$ cat config.mk
export PLATFORM = asap7
export DESIGN_NAME = prbs_delay_scan_ctrl_flat
export DESIGN_NICKNAME = d
export VERILOG_FILES = /design/src/rtl/prbs_delay_scan_ctrl_if.sv /design/src/rtl/prbs_delay_scan_ctrl.sv /design/src/flat_wrapper.sv
export SDC_FILE = /design/constraint.sdc
export NUM_CORES = 1
export LEC_CHECK = 0
export ABC_AREA = 1
export BUFFER_PORTS_ARGS = -buffer_cell BUFx2_ASAP7_75t_R
export CAP_MARGIN = 40
export CORE_UTILIZATION = 40
export CORNER = TC
export DETAILED_ROUTE_END_ITERATION = 12
export GPL_TIMING_DRIVEN = 0
export PLACE_DENSITY_LB_ADDON = 0.3
export SYNTH_ARGS = -nofsm -noshare
export SYNTH_HDL_FRONTEND = slang
export SYNTH_SLANG_ARGS = --single-unit
$ cat constraint.sdc
# times in ps, capacitances in fF
create_clock -name clk -period 1070 [get_ports clk]
set_input_delay 53.5 -clock clk [delete_from_list [all_inputs] [get_ports clk]]
set_output_delay 53.5 -clock clk [all_outputs]
set_load 5 [all_outputs]
$ cat src/rtl/prbs_delay_scan_ctrl_if.sv
// prbs_delay_scan_ctrl_if: config, demod stream and status bundle for the delay scan controller.
// PRBS_SCAN_TRACE_EN adds the per-step trace signals.
interface prbs_delay_scan_ctrl_if #(
   parameter int DATA_W = 14, ACC_W = 40, DWELL_W = 24, SETTLE_W = 16
);
   logic start, abort;
   logic [31:0] cfg_delay_min, cfg_delay_max, cfg_delay_step;
   logic [DWELL_W-1:0] cfg_dwell;
   logic [SETTLE_W-1:0] cfg_settle;
   logic signed [DATA_W-1:0] demod_tdata;
   logic demod_tvalid;
   logic [31:0] delay_out, best_delay;
   logic delay_load, busy, done, err;
   logic [ACC_W-1:0] best_mag;
`ifdef PRBS_SCAN_TRACE_EN
   logic trace_valid;
   logic [31:0] trace_delay;
   logic [ACC_W-1:0] trace_mag;
`endif
   modport master (
      output start, abort, cfg_delay_min, cfg_delay_max, cfg_delay_step, cfg_dwell, cfg_settle,
             demod_tdata, demod_tvalid,
      input delay_out, delay_load, busy, done, err, best_delay, best_mag
`ifdef PRBS_SCAN_TRACE_EN
      , input trace_valid, trace_delay, trace_mag
`endif
   );
   modport slave (
      input start, abort, cfg_delay_min, cfg_delay_max, cfg_delay_step, cfg_dwell, cfg_settle,
            demod_tdata, demod_tvalid,
      output delay_out, delay_load, busy, done, err, best_delay, best_mag
`ifdef PRBS_SCAN_TRACE_EN
      , output trace_valid, trace_delay, trace_mag
`endif
   );
endinterface

$ cat src/rtl/prbs_delay_scan_ctrl.sv
// prbs_delay_scan_ctrl: steps the PRBS demod delay, integrates |sum| per step and loads the best delay.
// PRBS_SCAN_TRACE_EN adds trace_valid/trace_delay/trace_mag reporting every compared step.
module prbs_delay_scan_ctrl #(
   parameter int DATA_W = 14, ACC_W = 40, DWELL_W = 24, SETTLE_W = 16
) (
   input logic clk,
   input logic rst,
   prbs_delay_scan_ctrl_if.slave bus
);
   typedef enum logic [2:0] {IDLE, LOAD, SETTLE, ACCUM, CMP, FINISH} state_t;
   localparam logic signed [ACC_W-1:0] ACC_MAX = {1'b0, {(ACC_W-1){1'b1}}};
   localparam logic signed [ACC_W-1:0] ACC_MIN = {1'b1, {(ACC_W-1){1'b0}}};
   state_t state, state_n;
   logic [31:0] cur, max_s, step_s;
   logic [DWELL_W-1:0] dwell_s, cnt;
   logic [SETTLE_W-1:0] settle_s, scnt;
   logic signed [ACC_W-1:0] acc, acc_n;
   logic [ACC_W:0] sum;
   logic [ACC_W-1:0] mag;
   logic [32:0] nxt;
   logic first, accept, cfg_bad, kill, last_smp, last_step;
   always_comb begin
      kill = bus.abort && state != IDLE;
      accept = state == IDLE && bus.start && !bus.abort;
      cfg_bad = bus.cfg_delay_step == '0 || bus.cfg_delay_min > bus.cfg_delay_max;
      sum = {acc[ACC_W-1], acc} + {{(ACC_W+1-DATA_W){bus.demod_tdata[DATA_W-1]}}, bus.demod_tdata};
      acc_n = sum[ACC_W] != sum[ACC_W-1] ? (sum[ACC_W] ? ACC_MIN : ACC_MAX) : sum[ACC_W-1:0];
      mag = acc == ACC_MIN ? ACC_MAX : acc[ACC_W-1] ? -acc : acc;
      nxt = {1'b0, cur} + {1'b0, step_s};
      last_smp = bus.demod_tvalid && (cnt == dwell_s - DWELL_W'(1) || dwell_s == '0);
      last_step = nxt[32] || nxt[31:0] > max_s;
      state_n = state;
      case (state)
         IDLE: state_n = accept && !cfg_bad ? LOAD : IDLE;
         LOAD: state_n = settle_s == '0 ? ACCUM : SETTLE;
         SETTLE: state_n = scnt == settle_s - SETTLE_W'(1) ? ACCUM : SETTLE;
         ACCUM: state_n = last_smp ? CMP : ACCUM;
         CMP: state_n = last_step ? FINISH : LOAD;
         default: state_n = IDLE;
      endcase
      if (kill) state_n = IDLE;
   end
   always_ff @(posedge clk or posedge rst)
      if (rst) state <= IDLE;
      else state <= state_n;
   assign bus.busy = state != IDLE;
   always_ff @(posedge clk or posedge rst) begin
      if (rst) begin
         {cur, max_s, step_s, dwell_s, settle_s, cnt, scnt, acc, first} <= '0;
         {bus.delay_out, bus.delay_load, bus.done, bus.err, bus.best_delay, bus.best_mag} <= '0;
      end else begin
         bus.delay_load <= 1'b0;
         bus.done <= 1'b0;
         if (!kill)
            case (state)
               IDLE: if (accept) begin
                  max_s <= bus.cfg_delay_max;
                  step_s <= bus.cfg_delay_step;
                  dwell_s <= bus.cfg_dwell;
                  settle_s <= bus.cfg_settle;
                  cur <= bus.cfg_delay_min;
                  bus.best_delay <= '0;
                  bus.best_mag <= '0;
                  first <= 1'b1;
                  bus.err <= cfg_bad;
                  bus.done <= cfg_bad;
               end
               LOAD: begin
                  bus.delay_out <= cur;
                  bus.delay_load <= 1'b1;
                  acc <= '0;
                  cnt <= '0;
                  scnt <= '0;
               end
               SETTLE: scnt <= scnt + SETTLE_W'(1);
               ACCUM: if (bus.demod_tvalid) begin
                  acc <= acc_n;
                  cnt <= cnt + DWELL_W'(1);
               end
               CMP: begin
                  // strict compare keeps the earlier delay on ties
                  if (first || mag > bus.best_mag) begin
                     bus.best_mag <= mag;
                     bus.best_delay <= cur;
                  end
                  first <= 1'b0;
                  if (!last_step) cur <= nxt[31:0];
               end
               FINISH: begin
                  bus.delay_out <= bus.best_delay;
                  bus.delay_load <= 1'b1;
                  bus.done <= 1'b1;
               end
               default: ;
            endcase
      end
   end
`ifdef PRBS_SCAN_TRACE_EN
   assign bus.trace_valid = state == CMP;
   assign bus.trace_delay = cur;
   assign bus.trace_mag = mag;
`endif
endmodule

$ cat src/flat_wrapper.sv
// flat-port wrapper written by rule: the top's interface ports become plain ports
module prbs_delay_scan_ctrl_flat 
#(
   parameter int DATA_W = 14, ACC_W = 40, DWELL_W = 24, SETTLE_W = 16
)
  (clk, rst, bus_start, bus_abort, bus_cfg_delay_min, bus_cfg_delay_max, bus_cfg_delay_step, bus_cfg_dwell, bus_cfg_settle, bus_demod_tdata, bus_demod_tvalid, bus_delay_out, bus_delay_load, bus_busy, bus_done, bus_err, bus_best_delay, bus_best_mag);
  prbs_delay_scan_ctrl_if #(.DATA_W(DATA_W), .ACC_W(ACC_W), .DWELL_W(DWELL_W), .SETTLE_W(SETTLE_W)) bus_i ();
  input logic clk;
  input logic rst;
  input wire logic [$bits(bus_i.start)-1:0] bus_start;
  input wire logic [$bits(bus_i.abort)-1:0] bus_abort;
  input wire logic [$bits(bus_i.cfg_delay_min)-1:0] bus_cfg_delay_min;
  input wire logic [$bits(bus_i.cfg_delay_max)-1:0] bus_cfg_delay_max;
  input wire logic [$bits(bus_i.cfg_delay_step)-1:0] bus_cfg_delay_step;
  input wire logic [$bits(bus_i.cfg_dwell)-1:0] bus_cfg_dwell;
  input wire logic [$bits(bus_i.cfg_settle)-1:0] bus_cfg_settle;
  input wire logic [$bits(bus_i.demod_tdata)-1:0] bus_demod_tdata;
  input wire logic [$bits(bus_i.demod_tvalid)-1:0] bus_demod_tvalid;
  output wire logic [$bits(bus_i.delay_out)-1:0] bus_delay_out;
  output wire logic [$bits(bus_i.delay_load)-1:0] bus_delay_load;
  output wire logic [$bits(bus_i.busy)-1:0] bus_busy;
  output wire logic [$bits(bus_i.done)-1:0] bus_done;
  output wire logic [$bits(bus_i.err)-1:0] bus_err;
  output wire logic [$bits(bus_i.best_delay)-1:0] bus_best_delay;
  output wire logic [$bits(bus_i.best_mag)-1:0] bus_best_mag;
  assign bus_i.start = bus_start;
  assign bus_i.abort = bus_abort;
  assign bus_i.cfg_delay_min = bus_cfg_delay_min;
  assign bus_i.cfg_delay_max = bus_cfg_delay_max;
  assign bus_i.cfg_delay_step = bus_cfg_delay_step;
  assign bus_i.cfg_dwell = bus_cfg_dwell;
  assign bus_i.cfg_settle = bus_cfg_settle;
  assign bus_i.demod_tdata = bus_demod_tdata;
  assign bus_i.demod_tvalid = bus_demod_tvalid;
  assign bus_delay_out = bus_i.delay_out;
  assign bus_delay_load = bus_i.delay_load;
  assign bus_busy = bus_i.busy;
  assign bus_done = bus_i.done;
  assign bus_err = bus_i.err;
  assign bus_best_delay = bus_i.best_delay;
  assign bus_best_mag = bus_i.best_mag;
  prbs_delay_scan_ctrl #(.DATA_W(DATA_W), .ACC_W(ACC_W), .DWELL_W(DWELL_W), .SETTLE_W(SETTLE_W)) u_core (.clk(clk), .rst(rst), .bus(bus_i));
endmodule
After elaboration in Yosys (flattened, before gate mapping)
Index checks and enable logic that the tools add are counted.

Flip-flop bits (word level): 327. Input port bits: 155. Word-level logic and storage cells: 101.

$add $sub $neg: 7. Magnitude comparators: 3. Equal/unequal tests: 13. Multiplexer cells: 33. Bitwise logic cells: 1. Reductions and logical operators: 28.

Operator list (count): $mux W40 (7); $pmux W32 S2 (3); $pmux W40 S2 (2); $mux W32 (4); $gt A32 B32 Y1 (2); $pmux W24 S2 (1); $add A40 B14 Y41 (1); $eq A40 B40 Y1 const B (1); $gt A40 B40 Y1 (1); $neg A40 Y40 (1); $add A32 B32 Y33 (1); $logic_not A32 Y1 (1); $pmux W16 S2 (1); $add A24 B1 Y24 const B (1); $eq A24 B24 Y1 (1); $logic_not A24 Y1 (1); $mux W24 (1); $sub A24 B1 Y24 const B (1); $add A16 B1 Y16 const B (1); $eq A16 B16 Y1 (1); $logic_not A16 Y1 (1); $sub A16 B1 Y16 const B (1); $pmux W3 S5 (1); $mux W3 (3); 19 further kinds (46).

Logic depth before layout (Yosys ltp)
Depth after elaboration: 7. Depth in mapped cells: 25. Depth with buffers taken out: 23.

Worst setup path before layout
No wires, ideal clock.

Path kind: register to register. Start point: register u_core.acc[0]. End point: register u_core.acc[15]. Data arrival time: 731.2 ps. Required time: 1042.4 ps. Setup slack: 311.2 ps. Cell stages (with the launch flop): 26. Period minus slack after synthesis: 758.8 ps. Cell sequence: DFFASRHQNx1 > BUFx6f > INVx1 > AND2x2 > FAx1 > INVx1 > FAx1 > NOR2x1 > OA21x2 > AO21x1 > AO21x1 > AND3x1 > NOR2x1 > INVx1 > AO21x1 > NAND3x1 > NAND2x1 > AO21x1 > AO32x1 > FAx1 > AO21x1 > INVx1 > BUFx2 > OAI21x1 > AO21x1 > AOI22x1.

Longest elaborated chain between the ends: 5. Elaborated cells on any way between the ends: 6.

Ends and longest elaborated chain: from (decl) (RTL line prbs_delay_scan_ctrl.sv:17) `logic signed [ACC_W-1:0] acc, acc_n;`; from (signal assigned) (RTL line prbs_delay_scan_ctrl.sv:77) `acc <= acc_n;`; $add A40 B14 Y41 * (RTL line prbs_delay_scan_ctrl.sv:26) `sum = {acc[ACC_W-1], acc} + {{(ACC_W+1-DATA_W){bus.demod_tdata[DATA_W-1]}}, bus.demod_tdata};`; $mux W40 or $ne A1 B1 Y1 (tied branches) (RTL line prbs_delay_scan_ctrl.sv:27) `acc_n = sum[ACC_W] != sum[ACC_W-1] ? (sum[ACC_W] ? ACC_MIN : ACC_MAX) : sum[ACC_W-1:0];`; $mux W40 * (RTL line prbs_delay_scan_ctrl.sv:27); $mux W40 * (RTL line prbs_delay_scan_ctrl.sv:76) `ACCUM: if (bus.demod_tvalid) begin`; $pmux W40 S2 * (RTL line prbs_delay_scan_ctrl.sv:55) `case (state)`.

Every way passes the cells marked *; elsewhere a longest branch is shown, timed or not. The select of a mux whose other input is x is not followed. A chain may end at the register's enable or synchronous reset.

Worst setup path in the final report
Start point: register u_core.acc[0]. End point: register u_core.acc[7].

The elaborated chain is that of the path after synthesis.

==> impl_metrics.py <==
metrics = {
    "run_status": {
        "outcome": "finished clean",
    },
    "place": {
        "place_inst": 4356,
        "dpl_cell_area_um2": 468,
        "portBuffers": 261,
        "dp_hpwl_um": 9060,
        "gp_congestion": 0.627,
    },
    "floorplan": {
        "die_y_um": 34.5,
        "fp.coreArea_um2": 1050,
        "die_area_um2": 1190,
        "core.rowCount": 120,
        "die_w_um": 34.5,
        "start_util_pct": 40.2,
        "io_pins": 263,
    },
    "finish": {
        "drive_gt1_share_pct": 28.8,
        "diodes": 0,
        "finalInstanceArea_um2": 495,
        "nets": 4478,
        "area_growth_pct": 17.0,
        "final_cells": 4635,
        "post-route-util_pct": 47.0,
    },
    "logic_synthesis": {
        "synth_common_cells": "NAND2x1, INVx1, NOR2x1",
        "synth-seq-cells": 326,
        "yosysWarnings": 1,
        "synth.distinct_cells": 45,
        "netlist.area_leader.share_pct": 29.2,
        "synthFlopType": "DFFASRHQNx1",
        "synth_async_sr_flop_share_pct": 100,
        "synth_area_um2": 423,
        "yosysMostFrequentCell": "NAND2x1",
        "synth_area_leader_cell": "DFFASRHQNx1",
        "yosysSeqAreaShare_pct": 29.2,
        "synthCells": 3462,
        "avgSynthCellArea_um2": 0.122,
        "synth_area_leaders": "DFFASRHQNx1, NAND2x1, NOR2x1",
    },
    "power_and_ir_drop": {
        "comb_power_share_pct": 66.3,
        "pwr-share-clk_pct": 11.0,
        "p_leak_uw": 0.361,
        "p_sw_share_pct": 48.8,
        "seqPwrFrac_pct": 22.7,
        "finalPower_uw": 2830,
        "p_switching_uw": 1380,
        "p_per_area_nw_per_um2": 5710,
        "peakVddDrop_v": 0.00241,
        "intPower_uw": 1450,
    },
    "critical_path": {
        "startpoint_type": "register",
        "critPathLaunch": "u_core.acc[0]$_DFFE_PP0P_",
        "critPathKind": "reg -> reg",
        "reg2reg_from": "u_core.acc[0]$_DFFE_PP0P_",
        "cp.required_ps": 1145,
        "end_kind": "register",
        "cp_max_fo": 10,
        "r2r_setup_slack_ps": 211,
        "cp.arrival_ps": 934,
    },
    "job": {
        "maxCapViolCount": 0,
    },
    "clock_tree": {
        "numCtsBuffers": 22,
        "cts-root-buf": "BUFx8",
        "clock_latency_ps": 100,
        "cts_max_path_buffers": 3,
        "cts_resized": 0,
        "htree_num_levels": 1,
        "clock-sinks": 326,
        "holdBufCountCts": 236,
        "cts_tree": "built",
        "clk_pin_slew_ps": 17,
        "postCtsSetupBuffers": 0,
    },
    "route": {
        "drt_iter0_markers": 673,
        "drc": 0,
        "wl_m2_um": 4250,
        "drt-wirelength-per-cell_um": 2.44,
        "routed_wl_um": 11300,
        "drtPass1Iterations": 4,
        "vias_per_cell": 7.01,
        "wl_m4_um": 990,
        "vias": 32500,
        "ant_nets": 0,
        "wl_m3_um": 5750,
    },
    "timing": {
        "fmax_mhz": 1160,
        "rsz0062_at_grt": "no",
        "worst_slew_pin_slew_ps": 136,
        "period_needed_ps": 859,
        "layout_worst_path_cycle_share_pct": 80.3,
        "max-slew-margin-rel_pct": 57.5,
        "maxSlewViolCount": 0,
        "setup-violations-final": 0,
        "hold_viol": 0,
        "clock_skew_ps": 12.1,
    },
    "worst_hold_path": {
        "min_path_type": "in -> reg",
        "min_from": "bus_cfg_dwell[17]",
    },
    "grt": {
        "grt_usage_pct": 11.2,
        "grt_pass1_vias": 29400,
        "grt_max_degree": 55,
        "grt_pass1_wl_um": 16800,
        "overflow": 0,
    },
}
-- worst paths after layout --
kind                                                       end  cells past startpoint
worst max-delay path                 u_core.acc[7]$_DFFE_PP0P_                     25
worst min-delay path            u_core.dwell_s[17]$_DFFE_PP0P_                      4
worst max register to register       u_core.acc[7]$_DFFE_PP0P_                     25
worst min register to register      u_core.bus.err$_DFFE_PP0P_                      1
max in group asynchronous        u_core.step_s[18]$_DFFE_PP0P_                      6
min in group asynchronous        u_core.dwell_s[2]$_DFFE_PP0P_                      4
-- metal layers --
layer | vias to the layer above | track usage, % | share of wire (%)
M4 | 230 | 2.34 | 8.8
M1 | 12400 | - | -
M5 | 2 | 1.99 | 2.8
M6 | 2 | 0 | 0
M3 | 1671 | 24.1 | 51
M2 | 18200 | 26.1 | 38
M7 | - | 0 | 0.080
-- stage by stage --
stage                     hold WS, ps  setup TNS [ps]  worst slack (ps)
after floorplan                  54.3               0               112
after global placement           56.5          -65722              -234
after detailed placement         57.2               0               224
after CTS                      0.0729               0               219
after global routing            0.384               0               177
final                            7.26               0               211
-- area by class of cell --
| class | count | area [µm²] |
|---|---|---|
| Sequential cell | 326 | 124 |
| Clock buffer | 33 | 8.40 |
| Multi-Input combinational cell | 2491 | 265 |
| Tap cell | 301 | 8.78 |
| Tie cell | 327 | 14.3 |
| Timing Repair Buffer | 508 | 39.3 |
| Fill cell | 5756 | 557 |
| Buffer | 140 | 11.7 |
| Inverter | 503 | 22.1 |
| Clock inverter | 6 | 1.08 |
-- critical path, stage by stage, from the launching register on --
cell	delay, ps
DFFASRHQNx1	59
BUFx6f	24
INVx1	19
AND2x2	29
FAx1	33
INVx1	21
FAx1	32
NOR2x1	23
OA21x2	31
AO21x1	30
AO21x1	35
AND3x1	22
NOR2x1	10
INVx1	16
AO21x1	38
NAND3x1	28
NAND2x1	17
AO21x1	37
AO32x1	40
FAx1	45
AO21x1	49
INVx1	58
BUFx2	61
OAI21x1	20
AO21x1	27
AOI22x1	14
-- sequential cells by signal (all words and copies together), names as in the netlist --
signal	cells
u_core.cur	32
u_core.state	3
u_core.dwell_s	24
u_core.max_s	32
u_core.acc	40
u_core.bus.delay_load	1
u_core.bus.best_delay	32
u_core.step_s	32
u_core.bus.delay_out	32
u_core.cnt	24
u_core.settle_s	16
u_core.bus.err	1
u_core.bus.best_mag	39
u_core.bus.done	1
u_core.first	1
u_core.scnt	16
-- power groups by stage --
stage	sequential [µW]	clock (µW)	combinational, µW
after CTS	640	315	1870
after detailed placement	645	0	1850
final	640	311	1870
after global placement	651	0	1830
after floorplan	619	0	1640
after global routing	649	326	1960
-- logic make-up (layout without fill, tap and decap cells) --
group,Yosys count,count (layout),share of synthesized area [%]
flops,326,326,29.2
other cells,2,327,0.0207
compound gates,763,763,20.2
fa+ha+maj,13,13,0.472
buf+inv,643,1190,7.98
simple gates,1491,1491,33.6
xor+xnor,224,224,8.50
-- cells in the final DEF, fill, tap and decap left out, drive strengths merged, types with 6 or more instances in the layout --
cell / instances
BUF: 681
NAND2: 560
INV: 507
NOR2: 418
DFFASRHQN: 326
TIEHI: 326
AO21: 252
OAI21: 207
AND2: 206
XOR2: 147
AOI21: 146
AND3: 129
NAND3: 87
XNOR2: 77
OA21: 53
AOI221: 33
AOI22: 30
NOR3: 25
OR3: 21
AND4: 16
OR2: 10
OA211: 10
MAJ: 9
OR4: 9
AO22: 8
AO32: 7
AO221: 6
(Power assumes the default switching activity.)
